File: src/rtl/bpred_pkg.sv
// Shared types, constants and width helpers for the branch predictor.
package bpred_pkg;

  typedef logic [1:0] sat2_t;

  localparam sat2_t SAT2_SNT   = 2'b00;
  localparam sat2_t SAT2_WNT   = 2'b01;
  localparam sat2_t SAT2_WT    = 2'b10;
  localparam sat2_t SAT2_ST    = 2'b11;
  localparam sat2_t SAT2_RESET = SAT2_WNT;

  // Two-bit saturating counter step toward the resolved direction.
  function automatic sat2_t sat2_next(sat2_t c, logic taken);
    sat2_t n;
    if (taken) n = (c == SAT2_ST)  ? c : c + 2'd1;
    else       n = (c == SAT2_SNT) ? c : c - 2'd1;
    return n;
  endfunction

  // Index width for a power-of-two table.
  function automatic int idx_bits(int entries);
    return $clog2(entries);
  endfunction

  // Tag width for a direct-mapped table indexed by word-aligned PC bits.
  function automatic int tag_bits(int entries);
    return 30 - $clog2(entries);
  endfunction

endpackage

File: src/rtl/bpred_pht.sv
// Pattern history table of 2-bit counters with optional gshare indexing.
// Build option: define BPRED_GSHARE_EN to XOR the index with global history.
module bpred_pht
  import bpred_pkg::*;
#(
  parameter int PHT_ENTRIES = 64,
  parameter int GHR_BITS    = 6,
  localparam int IP         = idx_bits(PHT_ENTRIES)
) (
  input  logic          clk,
  input  logic          reset,
  input  logic [IP-1:0] pc_idx,
  output logic [IP-1:0] idx,
  output logic          ctr_msb,
  input  logic          upd_valid,
  input  logic          upd_taken,
  input  logic [IP-1:0] upd_pht_idx
);

  sat2_t pht [PHT_ENTRIES];

`ifdef BPRED_GSHARE_EN
  logic [GHR_BITS-1:0] ghr;
  logic [IP-1:0]       ghr_ext;

  // Global history shifts in resolved outcomes, never speculative ones.
  always_ff @(posedge clk or negedge reset) begin
    if (!reset)         ghr <= '0;
    else if (upd_valid) ghr <= {ghr[GHR_BITS-2:0], upd_taken};
  end

  // Zero-extend history to the index width.
  always_comb begin
    ghr_ext                = '0;
    ghr_ext[GHR_BITS-1:0] = ghr;
  end

  assign idx = pc_idx ^ ghr_ext;
`else
  assign idx = pc_idx;
`endif

  assign ctr_msb = pht[idx][1];

  // Counter training at the index carried from fetch time.
  always_ff @(posedge clk or negedge reset) begin
    if (!reset) begin
      for (int i = 0; i < PHT_ENTRIES; i++) pht[i] <= SAT2_RESET;
    end else if (upd_valid) begin
      pht[upd_pht_idx] <= sat2_next(pht[upd_pht_idx], upd_taken);
    end
  end

endmodule

File: src/rtl/btb_bpred.sv
// Direct-mapped branch target buffer plus PHT direction predictor.
// Build option: BPRED_GSHARE_EN selects gshare indexing in bpred_pht.
module btb_bpred
  import bpred_pkg::*;
#(
  parameter int BTB_ENTRIES = 16,
  parameter int PHT_ENTRIES = 64,
  parameter int GHR_BITS    = 6,
  localparam int IP         = idx_bits(PHT_ENTRIES)
) (
  input  logic          clk,
  input  logic          reset,
  input  logic [31:0]   pcF,
  output logic          BTBHitF,
  output logic          BpredF,
  output logic [31:0]   branchimmF,
  output logic [IP-1:0] pht_idxF,
  input  logic          upd_valid,
  input  logic [31:0]   upd_pc,
  input  logic [31:0]   upd_imm,
  input  logic          upd_taken,
  input  logic [IP-1:0] upd_pht_idx
);

  localparam int IB = idx_bits(BTB_ENTRIES);
  localparam int TB = tag_bits(BTB_ENTRIES);

  // Parameter sanity at elaboration.
  if (BTB_ENTRIES < 2 || (BTB_ENTRIES & (BTB_ENTRIES - 1)) != 0)
    $error("BTB_ENTRIES must be a power of two and at least 2");
  if ((PHT_ENTRIES & (PHT_ENTRIES - 1)) != 0 || PHT_ENTRIES < BTB_ENTRIES)
    $error("PHT_ENTRIES must be a power of two and at least BTB_ENTRIES");
  if (GHR_BITS > IP)
    $error("GHR_BITS must not exceed log2(PHT_ENTRIES)");
`ifdef BPRED_GSHARE_EN
  if (GHR_BITS < 2)
    $error("GHR_BITS must be at least 2 for gshare");
`endif

  logic          btb_valid [BTB_ENTRIES];
  logic [TB-1:0] btb_tag   [BTB_ENTRIES];
  logic [31:0]   btb_imm   [BTB_ENTRIES];

  logic [IB-1:0] look_idx, upd_idx;
  logic [TB-1:0] look_tag, upd_tag;
  logic          upd_hit, btb_we;
  logic          pht_msb;
  logic          unused_pc_bits;

  assign look_idx = pcF[IB+1:2];
  assign look_tag = pcF[31:IB+2];
  assign upd_idx  = upd_pc[IB+1:2];
  assign upd_tag  = upd_pc[31:IB+2];
  assign unused_pc_bits = &{1'b0, pcF[1:0], upd_pc[1:0]};

  // Fetch-time lookup straight from the registered arrays; no write bypass.
  always_comb begin
    BTBHitF    = btb_valid[look_idx] && (btb_tag[look_idx] == look_tag);
    BpredF     = pht_msb & BTBHitF;
    branchimmF = BTBHitF ? btb_imm[look_idx] : 32'h0;
  end

  // Write on a hit (refresh) or on a taken miss (allocate over the victim).
  always_comb begin
    upd_hit = btb_valid[upd_idx] && (btb_tag[upd_idx] == upd_tag);
    btb_we  = upd_valid && (upd_hit || upd_taken);
  end

  // Valid bits are the only BTB state cleared by reset.
  always_ff @(posedge clk or negedge reset) begin
    if (!reset) begin
      for (int i = 0; i < BTB_ENTRIES; i++) btb_valid[i] <= 1'b0;
    end else if (btb_we) begin
      btb_valid[upd_idx] <= 1'b1;
    end
  end

  // Tag and immediate payload; meaningless while valid is low.
  always_ff @(posedge clk) begin
    if (btb_we) begin
      btb_tag[upd_idx] <= upd_tag;
      btb_imm[upd_idx] <= upd_imm;
    end
  end

  bpred_pht #(
    .PHT_ENTRIES (PHT_ENTRIES),
    .GHR_BITS    (GHR_BITS)
  ) u_pht (
    .clk         (clk),
    .reset       (reset),
    .pc_idx      (pcF[IP+1:2]),
    .idx         (pht_idxF),
    .ctr_msb     (pht_msb),
    .upd_valid   (upd_valid),
    .upd_taken   (upd_taken),
    .upd_pht_idx (upd_pht_idx)
  );

endmodule

File: config.mk
export PLATFORM = asap7
export DESIGN_NAME = btb_bpred
export DESIGN_NICKNAME = d
export VERILOG_FILES = /design/src/rtl/bpred_pkg.sv /design/src/rtl/bpred_pht.sv /design/src/rtl/btb_bpred.sv
export SDC_FILE = /design/constraint.sdc
export NUM_CORES = 1
export LEC_CHECK = 0
export ABC_AREA = 1
export BUFFER_PORTS_ARGS = -buffer_cell BUFx2_ASAP7_75t_R
export CORE_MARGIN = 1
export CORE_UTILIZATION = 45
export CORNER = TC
export DETAILED_ROUTE_END_ITERATION = 8
export GPL_ROUTABILITY_DRIVEN = 0
export SETUP_SLACK_MARGIN = 30.0
export SYNTH_ARGS = -nofsm -noshare
export SYNTH_HDL_FRONTEND = slang
export SYNTH_SLANG_ARGS = --single-unit
File: constraint.sdc
# times in ps, capacitances in fF
create_clock -name clk -period 695 [get_ports clk]
set_clock_uncertainty 10 [all_clocks]
set_input_delay 34.75 -clock clk [delete_from_list [all_inputs] [get_ports clk]]
set_output_delay 34.75 -clock clk [all_outputs]
set_load 2 [all_outputs]
# Word-level counts from Yosys, hierarchy flattened
# Memory sizes are Yosys's and may differ from the RTL's.
# Cells that the tools add are included.
[word_totals]
ff_bits = 144
ram_bits = 928
output_inout_bits = 40
elab_cells = 130
mem_count = 2
[classes]
n_addsub = 2
order_cmp = 6
n_eq_ne = 3
mux = 24
bitwise = 6
reduce_logical = 7
[memory_table]
columns = ["memory", "words", "word_bits", "read_ports", "rd_clocked_by_memory_dff", "wr", "line_no", "rtl"]
rows = [
  ["btb_imm", 16, 32, 1, 0, 1, "btb_bpred.sv:42", "logic [31:0] btb_imm [BTB_ENTRIES];"],
  ["btb_tag", 16, 26, 2, 0, 1, "btb_bpred.sv:41", "logic [TB-1:0] btb_tag [BTB_ENTRIES];"],
]
[op_table]
columns = ["operator", "count"]
rows = [
  ["$bwmux W128", 1],
  ["$eq A26 B26 Y1", 2],
  ["$mux W32", 1],
  ["$bmux W2 S6", 2],
  ["$mux W2", 9],
  ["$or A16 B16 Y16", 1],
  ["$ge A7 B7 Y1 const B", 2],
  ["$not A6 Y7", 2],
  ["$demux W2 S6", 1],
  ["$ge A5 B5 Y1 const B", 2],
  ["$not A4 Y5", 2],
  ["$bmux W1 S4", 2],
  ["$lt A7 B1 Y1 const B", 1],
  ["$mux W1", 7],
  ["$logic_and A1 B1 Y1", 5],
  ["$lt A5 B1 Y1 const B", 1],
  ["$demux W1 S4", 1],
  ["$add A2 B1 Y2 const B", 1],
  ["$eq A2 B2 Y1 const B", 1],
  ["$logic_not A2 Y1", 1],
  ["$sub A2 B1 Y2 const B", 1],
  ["$and A1 B1 Y1", 1],
  ["$logic_or A1 B1 Y1", 1],
]

# Depth between registers and ports, before layout
# Gate-level depths: netlist (run 1).
[logic_depth]
depth_word = 9
depth_mapped = 22

# Modules after synthesis
# Synthesis (run 1) repeated with hierarchy kept, for this count alone.
[unflattened]
cells_unflattened = 9212
area_unflattened_um2 = 1116.245
[by_module_without_submodules]
columns = ["mod", "n_inst", "cells_each", "area_per_inst_um2"]
rows = [
  ["btb_bpred", 1, 8163, 980.403],
  ["bpred_pht", 1, 1049, 135.842],
]

# Worst setup path before layout (run 1)
# OpenSTA, ideal clock, no wires.
[synth_path]
kind = "input port to output port"
from = "input port pcF[2]"
to = "output port branchimmF[10]"
arrival_time_ps = 401.0
path_slack_ps = 249.3
stages = 15
path_cell_list = "INVx1 BUFx2 BUFx2 BUFx2 AO21x1 AO21x1 AOI21x1 NOR2x1 OAI22x1 NOR2x1 NAND2x1 NOR2x1 NAND2x1 BUFx2 NOR3x1"
[synth_via]
elab_chain_len = 6
[synth_lines]
columns = ["element", "line_no", "rtl"]
rows = [
  ["start, declared", "btb_bpred.sv:13", "input logic [31:0] pcF,"],
  ["branches (longest 5 deep; another with $mem_v2 Z16 W26)", "--", ""],
  ["$mux W32 (*)", "btb_bpred.sv:60", "branchimmF = BTBHitF ? btb_imm[look_idx] : 32'h0;"],
  ["end, declared", "btb_bpred.sv:16", "output logic [31:0] branchimmF,"],
]
# Mark *: on every way between the ends. The select of a mux whose other input is x is not followed.

# Worst setup path in the final report (run 1)
[layout_path]
from = "input port pcF[2]"
to = "output port branchimmF[12]"
# Same word-level chain as after synthesis.

==> out/summary.txt, run 1 <==
status - complete, no violations
data arrival at the endpoint of the critical path - 608 ps
vias - 81900
maxcap violations - 0
RSZ-0062 raised after global routing - false
CTS Root Buffer Type - BUFx16f_ASAP7_75t_R
total routing usage reported by global routing - 0.142
maximum number of pins on one net before global-route repair - 156
worst slew pin tran - 318 ps
setup TNS - 0 ps
Rows - 182
largest fanout on the critical path - 74
placed cell count - 9241
warnings from Yosys - 1
share of cells above drive strength 1 - 0.0995
proportion of synthesized chip area in sequential cells - 0.296
Slew Viols, Final - 0
half-perimeter wire length after placement - 18000 µm
routed wire length - 32300 µm
die boundary width - 51.4 µm
clock tree from TritonCTS - built
critical path endpoint category - output port
worst vdd ir - 0.00259 V
Cells after Synth - 9147
Primary FF master, synth - DFFHQNx1_ASAP7_75t_R
Routed M3 length - 16100 µm
number of endpoints with negative hold slack in the final report - 0
layout-stage area growth over the synthesis result - 2.97%
number of port buffers - 141
leftover overflow at the end of global routing - 0
Die Span Y - 51.4 µm
number of search-and-repair iterations in the first detailed-routing pass - 7
boundary pin count - 146
total power density per cell area - 5500 mW/mm²
worst setup margin - 42.2 ps
startpoint class of the critical path - input pin
Slew HR - 0.00547
n_diodes - 0
remaining design rule violation count - 0
final cell count without fillers - 9457
number of post-CTS setup repair buffers - 0
worst hold path type - input pin to flip-flop
die area - 0.00265 mm²
fraction of the cycle the final worst path needs - 0.939
first-pass GRT wire length - 45700 µm
buffers and inverters on the worst path - 6
Top Family by Delay on Critical Path - buffers and inverters
post-route minimum period - 653 ps
cell-by-cell trace of the critical path - BUFx8 > INVx4 > BUFx10 > AO21x1 > AO21x1 > AO21x1 > AOI21x1 > NOR2x1 > OAI22x1 > NOR2x1 > NAND2x1 > NOR2x1 > NAND2x1 > BUFx3 > BUFx6f > NOR3x1 > BUFx2
effective utilization at floorplan - 0.453
Top Metal Used - M6
WL M2 - 11900 µm
kind of critical path - input pin to output port
final antenna-violating net count - 0
H-tree lvl count - 3
routed vias/inst - 8.66
worst-path cell with the longest stage delay - AO21x1_ASAP7_75t_R
maximum single-stage delay on the critical path - 55 ps
Setup Viol. Count Final - 0
final net count - 9056
mean post-synth cell area - 0.120 µm²
minimum setup slack after placement - 67.8 ps
synthesized cell area - 0.00110 mm²
cts bufs inserted - 66
maximum frequency from static timing analysis - 1.53 GHz
# clock sinks - 1072
number of buffers on the longest clock path - 3
total non-filler cell area in the finished layout - 0.00113 mm²
placed cell area - 0.00109 mm²
async set-reset flop share out of synthesis - 0.134
number of synthesized register bits - 1072
core region area - 0.00243 mm²
Routed M4 length - 3630 µm
clock insertion delay at the later pin of the skew report - 103 ps
Distinct cells, synth - 34
static leakage power - 856 nW
CP required - 650 ps
average detailed-routed wire length per instance - 3.41 µm
number of global-route vias before repair - 71600
iteration-0 DRC count of the detailed router - 1444
clock slew at reported path FFs - 18 ps
[worst min-delay path, cell delays in order]
cell and delay (ps):
BUFx2_ASAP7_75t_R 16, BUFx2_ASAP7_75t_R 44, NAND3x1_ASAP7_75t_R 30, NAND2x1_ASAP7_75t_R 9
[registers in the layout, indices dropped and copies added, names as in the netlist]
| register | cells |
|---|---|
| btb_imm | 512 |
| btb_tag | 416 |
| u_pht.pht | 128 |
| btb_valid | 16 |
[per-layer routing]
layer	vias up	track usage
M5	8	0.0179
M6	0	0.000485
M1	29000	-
M4	422	0.0285
M7	-	0
M2	46900	0.341
M3	5639	0.299
[Yosys cell counts, types with 17 or more instances]
library cell	count	area share
AOI22x1_ASAP7_75t_R	17	0.0023
DFFASRHQNx1_ASAP7_75t_R	144	0.050
NAND3x1_ASAP7_75t_R	971	0.14
AND3x1_ASAP7_75t_R	83	0.0066
BUFx4f_ASAP7_75t_R	17	0.0018
AOI21x1_ASAP7_75t_R	342	0.036
OR3x1_ASAP7_75t_R	29	0.0023
AO21x1_ASAP7_75t_R	1127	0.090
AO32x1_ASAP7_75t_R	30	0.0032
OA21x2_ASAP7_75t_R	143	0.013
NOR2x1_ASAP7_75t_R	643	0.051
INVx1_ASAP7_75t_R	1224	0.049
AND2x2_ASAP7_75t_R	118	0.0094
NAND2x1_ASAP7_75t_R	1190	0.095
OAI21x1_ASAP7_75t_R	1198	0.13
BUFx2_ASAP7_75t_R	542	0.036
NOR3x1_ASAP7_75t_R	36	0.0052
BUFx5_ASAP7_75t_R	31	0.0033
BUFx4_ASAP7_75t_R	26	0.0024
BUFx3_ASAP7_75t_R	224	0.018
DFFHQNx1_ASAP7_75t_R	928	0.25
BUFx6f_ASAP7_75t_R	21	0.0028
[path summary, 6_finish.rpt]
path | to | depth (start not counted) | startpoint | slack, ps
setup / recovery | branchimmF[12] | 17 | pcF[2] | 42
hold / removal | btb_imm[15][31]$_DFFE_PP_ | 4 | upd_imm[31] | 12
setup reg to reg | btb_imm[3][22]$_DFFE_PP_ | 17 | btb_tag[1][15]$_DFFE_PP_ | 141
hold reg to reg | btb_imm[4][27]$_DFFE_PP_ | 3 | btb_imm[4][27]$_DFFE_PP_ | 53
max in group asynchronous | u_pht.pht[66]$_DFFE_PN1P_ | 8 | reset | 484
min in group asynchronous | u_pht.pht[16]$_DFFE_PN1P_ | 7 | reset | 25
[cell families (layout without fill, tap and decap cells)]
logic type / Yosys count / after routing / synth area share
AO/OA/AOI/OAI: 2879 / 2879 / 0.275
buffers and inverters: 2103 / 1814 / 0.116
XOR/XNOR: 14 / 14 / 0.00204
AND/OR/NAND/NOR: 3078 / 3078 / 0.312
flip-flops: 1072 / 1072 / 0.296
other: 1 / 144 / 0.0000398
[where the power goes]
part           leakage (nW)  internal [mW]  switching, mW  total, mW
sequential              235           2.36          0.249       2.61
clock                  59.5           1.17          0.730       1.90
combinational           561          0.660           1.06       1.72
[layout by cell type (no fill, tap or decap), types with 2 or more instances in the layout]
cell	instances
AOI22x1_ASAP7_75t_R	17
BUFx3_ASAP7_75t_R	107
DFFHQNx1_ASAP7_75t_R	928
AO32x1_ASAP7_75t_R	30
BUFx16f_ASAP7_75t_R	9
TIEHIx1_ASAP7_75t_R	144
OAI21x1_ASAP7_75t_R	1198
BUFx6f_ASAP7_75t_R	90
BUFx4f_ASAP7_75t_R	7
DFFASRHQNx1_ASAP7_75t_R	144
OA21x2_ASAP7_75t_R	143
AND2x2_ASAP7_75t_R	118
AOI21x1_ASAP7_75t_R	342
NOR2x1_ASAP7_75t_R	643
NOR3x1_ASAP7_75t_R	36
BUFx8_ASAP7_75t_R	6
INVx3_ASAP7_75t_R	8
NAND3x1_ASAP7_75t_R	970
XNOR2x2_ASAP7_75t_R	7
NAND2x1_ASAP7_75t_R	1189
INVx2_ASAP7_75t_R	4
INVx5_ASAP7_75t_R	3
BUFx10_ASAP7_75t_R	48
OR3x1_ASAP7_75t_R	29
OAI22x1_ASAP7_75t_R	6
XOR2x2_ASAP7_75t_R	7
NOR2x2_ASAP7_75t_R	2
INVx4_ASAP7_75t_R	20
BUFx2_ASAP7_75t_R	235
AO21x1_ASAP7_75t_R	1127
INVx1_ASAP7_75t_R	1203
AND3x1_ASAP7_75t_R	83
AO221x1_ASAP7_75t_R	16
BUFx24_ASAP7_75t_R	69
INVx8_ASAP7_75t_R	3
OR2x2_ASAP7_75t_R	5
[through the flow]
step            util  hold WS, ps  power, mW
2_1_floorplan      -        -1.92       4.16
3_3_place_gp   0.448         52.7       4.33
3_5_place_dp   0.448         52.8       4.36
4_1_cts        0.466        0.311       6.22
5_1_grt        0.467         9.42       6.38
6_report       0.467         11.6       6.23
[timing repair]
action,4_1_cts,5_1_grt
hold endpoints to repair,1000,0
hold buffers,96,0
setup endpoints to repair,0,22
[area by class of cell]
cell class | count | area [µm²]
fillers | 12300 | 1300
multi-input cells | 5971 | 647
flip-flops and latches | 1072 | 325
inverters | 1228 | 54.8
repair buffers | 467 | 48.2
clock buffers | 105 | 36.3
well taps | 456 | 13.3
tie cells | 144 | 6.30
clock inverters | 14 | 1.43
(Power assumes the default switching activity.)
==> inputs of run 2 (changes only) <==
- clock period: 695 -> 830 ps (I/O delays scaled with it)
==> run 2 against run 1 <==
Setup slack improved by 16 ps. Highest routed layer unchanged. Flip-flop and latch count unchanged. Cell count shrank 0.45%. Power fell by 17%. Wire length is 1.4% lower. Clock power fell by 18%. Hold slack improved by 6.7 ps. Critical path depth fell by 2. Core utilization shrank 0.26 points. Sequential share of layout area rose by 0.16 points. Clock-buffer cell count down 1. Register-to-register slack better by 99 ps.
==> out/summary.txt, run 2 (synthesis results as in run 1) <==
number of port buffers - 141 (unchanged)
worst vdd ir - 0.00200 V (was 0.00259 V)
maximum number of pins on one net before global-route repair - 123 (was 156)
cts bufs inserted - 66 (unchanged)
M2 Track Usage GR - 0.339 (was 0.341)
total routing usage reported by global routing - 0.140 (was 0.142)
critical path endpoint category - output port (unchanged)
largest fanout on the critical path - 63 (was 74)
final net count - 9011 (was 9056)
maximum frequency from static timing analysis - 1.30 GHz
post-route minimum period - 771 ps
Slew HR - 0.0366 (was 0.00547)
iteration-0 DRC count of the detailed router - 1367 (was 1444)
boundary pin count - 146 (unchanged)
leftover overflow at the end of global routing - 0 (unchanged)
most common cell after layout, fill and taps aside - INVx1_ASAP7_75t_R (unchanged)
CP required - 779 ps (was 650 ps)
M3 Resource Use GR - 0.292 (was 0.299)
Largest Register - btb_imm (unchanged)
half-perimeter wire length after placement - 18000 µm (about the same)
commonest cells after routing, fill and taps aside - INVx1_ASAP7_75t_R (1203), OAI21x1_ASAP7_75t_R (1198), NAND2x1_ASAP7_75t_R (1189) (unchanged)
final cell count without fillers - 9414 (was 9457)
die area - 0.00265 mm² (unchanged)
registers with the most flip-flops - btb_imm (512), btb_tag (416), u_pht.pht (128) (unchanged)
total power density per cell area - 4590 mW/mm² (was 5500 mW/mm²)
static leakage power - 844 nW (was 856 nW)
clock insertion delay at the later pin of the skew report - 102 ps (was 103 ps)
fillcell total - 12400 (was 12300)
Slew Viols, Final - 0 (unchanged)
M4 usage in global routing - 0.0280 (was 0.0285)
number of endpoints with negative hold slack in the final report - 0 (unchanged)
number of buffers on the longest clock path - 3 (unchanged)
layout-stage area growth over the synthesis result - 2.39% (was 2.97%)
setup TNS - 0 ps (unchanged)
worst hold path type - input pin to flip-flop (unchanged)
RSZ-0062 raised after global routing - false (unchanged)
core region area - 0.00243 mm² (unchanged)
die boundary width - 51.4 µm (unchanged)
startpoint class of the critical path - input pin (unchanged)
Rows - 182 (unchanged)
most congested layer reported by global routing - M2 (unchanged)
kind of critical path - input pin to output port (unchanged)
number of post-CTS setup repair buffers - 0 (unchanged)
post-route worst hold slack - 18.3 ps (was 11.6 ps)
placed cell count - 9223 (was 9241)
routed vias/inst - 8.64 (was 8.66)
Die Span Y - 51.4 µm (unchanged)
number of global-route vias before repair - 71300 (was 71600)
average detailed-routed wire length per instance - 3.38 µm (was 3.41 µm)
data arrival at the endpoint of the critical path - 720 ps (was 608 ps)
# clock sinks - 1072 (unchanged)
maxcap violations - 0 (unchanged)
effective utilization at floorplan - 0.453 (unchanged)
CTS Root Buffer Type - BUFx16f_ASAP7_75t_R (unchanged)
Setup Viol. Count Final - 0 (unchanged)
number of flip-flops in the largest register - 512 (unchanged)
H-tree lvl count - 3 (unchanged)
final antenna-violating net count - 0 (unchanged)
share of cells above drive strength 1 - 0.0951 (was 0.0995)
number of search-and-repair iterations in the first detailed-routing pass - 5 (was 7)
remaining design rule violation count - 0 (unchanged)
vias - 81400 (was 81900)
routed wire length - 31800 µm (was 32300 µm)
clock tree from TritonCTS - built (unchanged)
fraction of the cycle the final worst path needs - 0.929
status - complete, no violations (unchanged)
n_diodes - 0 (unchanged)
first-pass GRT wire length - 45300 µm (was 45700 µm)
worst slew pin tran - 308 ps (was 318 ps)
clock slew at reported path FFs - 17 ps (was 18 ps)
-- run 2: cell types whose count changed in the layout (fill, tap and decap cells not counted), sizes merged --
cell,previous run,this run
CKINVDC,1,4
BUF,572,526
-- run 2: path summary, 6_finish.rpt --
kind	start	end	slack, ps	cells after the start
hold / removal	upd_imm[17]	btb_imm[4][17]$_DFFE_PP_	18	4
min in group asynchronous	reset	u_pht.pht[70]$_DFFE_PN1P_	19	6
hold reg to reg	btb_imm[4][30]$_DFFE_PP_	btb_imm[4][30]$_DFFE_PP_	53	3
setup reg to reg	btb_tag[12][2]$_DFFE_PP_	btb_tag[10][7]$_DFFE_PP_	240	15
setup / recovery	pcF[2]	branchimmF[8]	59	15
max in group asynchronous	reset	u_pht.pht[104]$_DFFE_PN1P_	690	6
-- run 2: per-layer routing --
| layer | vias to the layer above | wire length (µm) |
|---|---|---|
| M2 | 46500 | 11800 |
| M3 | 5542 | 15700 |
| M4 | 397 | 3680 |
| M6 | 0 | 11 |
| M1 | 28900 | - |
| M7 | - | 0 |
| M5 | 10 | 695 |
-- run 2: final cells by class --
cell class / instances / area, µm² / area share
flip-flops and latches: 1072 / 325 / 0.289
clock buffers: 104 / 34.5 / 0.0306
clock inverters: 17 / 2.65 / 0.00236
tie cells: 144 / 6.30 / 0.00559
well taps: 456 / 13.3 / 0.0118
inverters: 1228 / 54.8 / 0.0487
multi-input cells: 5971 / 647 / 0.575
repair buffers: 422 / 42.5 / 0.0377
-- run 2: power by group --
part           internal, mW  switching [mW]  total, mW
clock                 0.934           0.616       1.55
sequential             1.97           0.209       2.18
combinational         0.547           0.885       1.43
total                  3.45            1.71       5.17
-- run 2: what timing repair did --
item | in CTS | in global routing
endpoints found under the setup margin | 0 | 0
hold buffers | 69 | 0
endpoints found under the hold margin | 930 | 0
-- run 2: stage by stage --
stage	utilization	power, mW	area (µm²)	setup WS, ps
after floorplan	-	3.49	1110	371
after global placement	0.446	3.62	1080	87.5
after detailed placement	0.446	3.64	1080	84.9
after CTS	0.464	5.16	1130	90.6
after global routing	0.464	5.30	1130	42.7
final	0.464	5.17	1130	58.7
-- run 2: critical path: stages --
cell and delay [ps]:
BUFx8_ASAP7_75t_R 27, INVx4_ASAP7_75t_R 105, BUFx10_ASAP7_75t_R 67, AO21x1_ASAP7_75t_R 31
AO21x1_ASAP7_75t_R 24, AO21x1_ASAP7_75t_R 23, AO21x1_ASAP7_75t_R 27, NAND2x1_ASAP7_75t_R 34
AOI22x1_ASAP7_75t_R 19, NAND2x1_ASAP7_75t_R 19, NOR2x1_ASAP7_75t_R 16, NAND3x1_ASAP7_75t_R 71
BUFx3_ASAP7_75t_R 66, NOR3x1_ASAP7_75t_R 26, BUFx2_ASAP7_75t_R 27
==> inputs of run 3 (changes only) <==
- clock period: 830 -> 975 ps (I/O delays scaled with it)
==> run 3 against run 2 <==
Global-route usage about the same. Register-to-register slack better by 140 ps. Highest routed layer unchanged. Clock power down 13%. Design area fell by 0.57%. Core utilization down 0.27 points. Largest power group unchanged. Critical path depth rose by 1.
==> out/summary.txt, run 3 (synthesis results as in run 1) <==
share of cells above drive strength 1 - 0.0872 (was 0.0951)
total routing usage reported by global routing - 0.140 (about the same)
half-perimeter wire length after placement - 17400 µm (was 18000 µm)
first-pass GRT wire length - 45100 µm (was 45300 µm)
RSZ-0062 raised after global routing - false (unchanged)
clock tree from TritonCTS - built (unchanged)
WL M2 - 11800 µm (about the same)
Slew HR - 0.0595 (was 0.0366)
# clock sinks - 1072 (unchanged)
source of the worst register-to-register timing path - btb_tag[7][7]$_DFFE_PP_ (was btb_tag[12][2]$_DFFE_PP_)
die area - 0.00265 mm² (unchanged)
core region area - 0.00243 mm² (unchanged)
post-route minimum period - 752 ps
Routed M4 length - 3590 µm (was 3680 µm)
number of flip-flops in the largest register - 512 (unchanged)
number of buffers on the longest clock path - 3 (unchanged)
clock insertion delay at the later pin of the skew report - 102 ps (about the same)
Setup Viol. Count Final - 0 (unchanged)
clock slew at reported path FFs - 15 ps (was 17 ps)
Overall Power - 4.42 mW (was 5.17 mW)
static leakage power - 835 nW (was 844 nW)
maximum frequency from static timing analysis - 1.33 GHz
worst hold path type - input pin to async pin (was input pin to flip-flop)
final net count - 8933 (was 9011)
routed vias/inst - 8.65 (was 8.64)
data arrival at the endpoint of the critical path - 693 ps (was 720 ps)
commonest cells after routing, fill and taps aside - INVx1_ASAP7_75t_R (1203), OAI21x1_ASAP7_75t_R (1198), NAND2x1_ASAP7_75t_R (1189) (unchanged)
share of the core filled with cells - 0.461 (was 0.464)
Slew Viols, Final - 0 (unchanged)
leftover overflow at the end of global routing - 0 (unchanged)
H-tree lvl count - 3 (unchanged)
Largest Register - btb_imm (unchanged)
number of search-and-repair iterations in the first detailed-routing pass - 6 (was 5)
number of endpoints with negative hold slack in the final report - 0 (unchanged)
average detailed-routed wire length per instance - 3.41 µm (was 3.38 µm)
boundary pin count - 146 (unchanged)
critical path endpoint category - output port (unchanged)
kind of critical path - input pin to output port (unchanged)
iteration-0 DRC count of the detailed router - 1398 (was 1367)
largest fanout on the critical path - 71 (was 63)
setup TNS - 0 ps (unchanged)
maxcap violations - 0 (unchanged)
layout-stage area growth over the synthesis result - 1.80% (was 2.39%)
post-route worst hold slack - 16.1 ps (was 18.3 ps)
status - complete, no violations (unchanged)
number of global-route vias before repair - 70500 (was 71300)
CP required - 916 ps (was 779 ps)
fraction of the cycle the final worst path needs - 0.771
most common cell after layout, fill and taps aside - INVx1_ASAP7_75t_R (unchanged)
vias - 80800 (was 81400)
die boundary width - 51.4 µm (unchanged)
cts bufs inserted - 66 (unchanged)
final antenna-violating net count - 0 (unchanged)
Routed M3 length - 16000 µm (was 15700 µm)
maximum number of pins on one net before global-route repair - 140 (was 123)
n_diodes - 0 (unchanged)
CTS Root Buffer Type - BUFx16f_ASAP7_75t_R (unchanged)
worst vdd ir - 0.00188 V (was 0.00200 V)
launch point of the worst path - pcF[2] (unchanged)
Die Span Y - 51.4 µm (unchanged)
number of port buffers - 141 (unchanged)
remaining design rule violation count - 0 (unchanged)
registers with the most flip-flops - btb_imm (512), btb_tag (416), u_pht.pht (128) (unchanged)
Rows - 182 (unchanged)
worst slew pin tran - 301 ps (was 308 ps)
startpoint class of the critical path - input pin (unchanged)
effective utilization at floorplan - 0.453 (unchanged)
total power density per cell area - 3950 mW/mm² (was 4590 mW/mm²)
routed wire length - 31800 µm (about the same)
==> run 3: cell count changes in the layout (fill, tap and decap cells not counted), sizes merged <==
cell	previous run	this run
INV	1241	1242
BUF	526	448
CKINVDC	4	3
==> run 3: metal layers <==
layer | part of all wire | global-route usage
M7 | 0 | 0
M6 | 0.00013 | 0
M5 | 0.015 | 0.0151
M4 | 0.11 | 0.0280
M3 | 0.50 | 0.296
M2 | 0.37 | 0.337
==> run 3: final timing paths <==
check	end	slack [ps]	cells past startpoint
worst max-delay path	branchimmF[26]	223	16
worst min register to register	btb_imm[0][11]$_DFFE_PP_	53	3
worst max register to register	btb_tag[1][8]$_DFFE_PP_	384	18
worst min-delay path	u_pht.pht[127]$_DFFE_PN0P_	16	5
min in group clk	btb_tag[13][25]$_DFFE_PP_	16	3
max in group asynchronous	u_pht.pht[26]$_DFFE_PN1P_	813	5
==> run 3: what timing repair did <==
action,CTS,global route
endpoints found under the hold margin,493,0
hold buffers,46,0
setup buffers,0,0
==> run 3: area by class of cell <==
cell class	instances	area, µm²
Sequential cell	1072	325
Tap cell	456	13.3
Multi-Input combinational cell	5971	647
Inverter	1228	54.8
Clock buffer	104	35.5
Timing Repair Buffer	344	35.2
Clock inverter	17	2.48
Fill cell	12300	1310
Tie cell	144	6.30
==> run 3: worst max-delay path, stage by stage <==
cell and delay, ps:
BUFx8_ASAP7_75t_R 27, INVx4_ASAP7_75t_R 93, BUFx6f_ASAP7_75t_R 64, AO21x1_ASAP7_75t_R 30, AOI21x1_ASAP7_75t_R 10, OR3x1_ASAP7_75t_R 35, NAND3x1_ASAP7_75t_R 18, NAND2x1_ASAP7_75t_R 32
OAI22x1_ASAP7_75t_R 29, NOR2x1_ASAP7_75t_R 19, NAND2x1_ASAP7_75t_R 17, NOR2x1_ASAP7_75t_R 14, NAND2x1_ASAP7_75t_R 49, BUFx3_ASAP7_75t_R 73, NOR3x1_ASAP7_75t_R 29, BUFx2_ASAP7_75t_R 30
==> run 3: power by group <==
| group | switching, mW | total (mW) | internal [mW] | leakage, nW |
|---|---|---|---|---|
| Combinational | 0.752 | 1.21 | 0.461 | 541 |
| Sequential | 0.177 | 1.86 | 1.68 | 235 |
| Clock | 0.532 | 1.35 | 0.819 | 59.2 |
==> run 3: metrics by stage <==
stage	area, µm²	worst slack, ps	cells
after floorplan	1110	501	9290
after global placement	1080	216	9167
after detailed placement	1080	213	9167
after CTS	1120	243	9334
after global routing	1120	202	9336
final	1120	223	9336
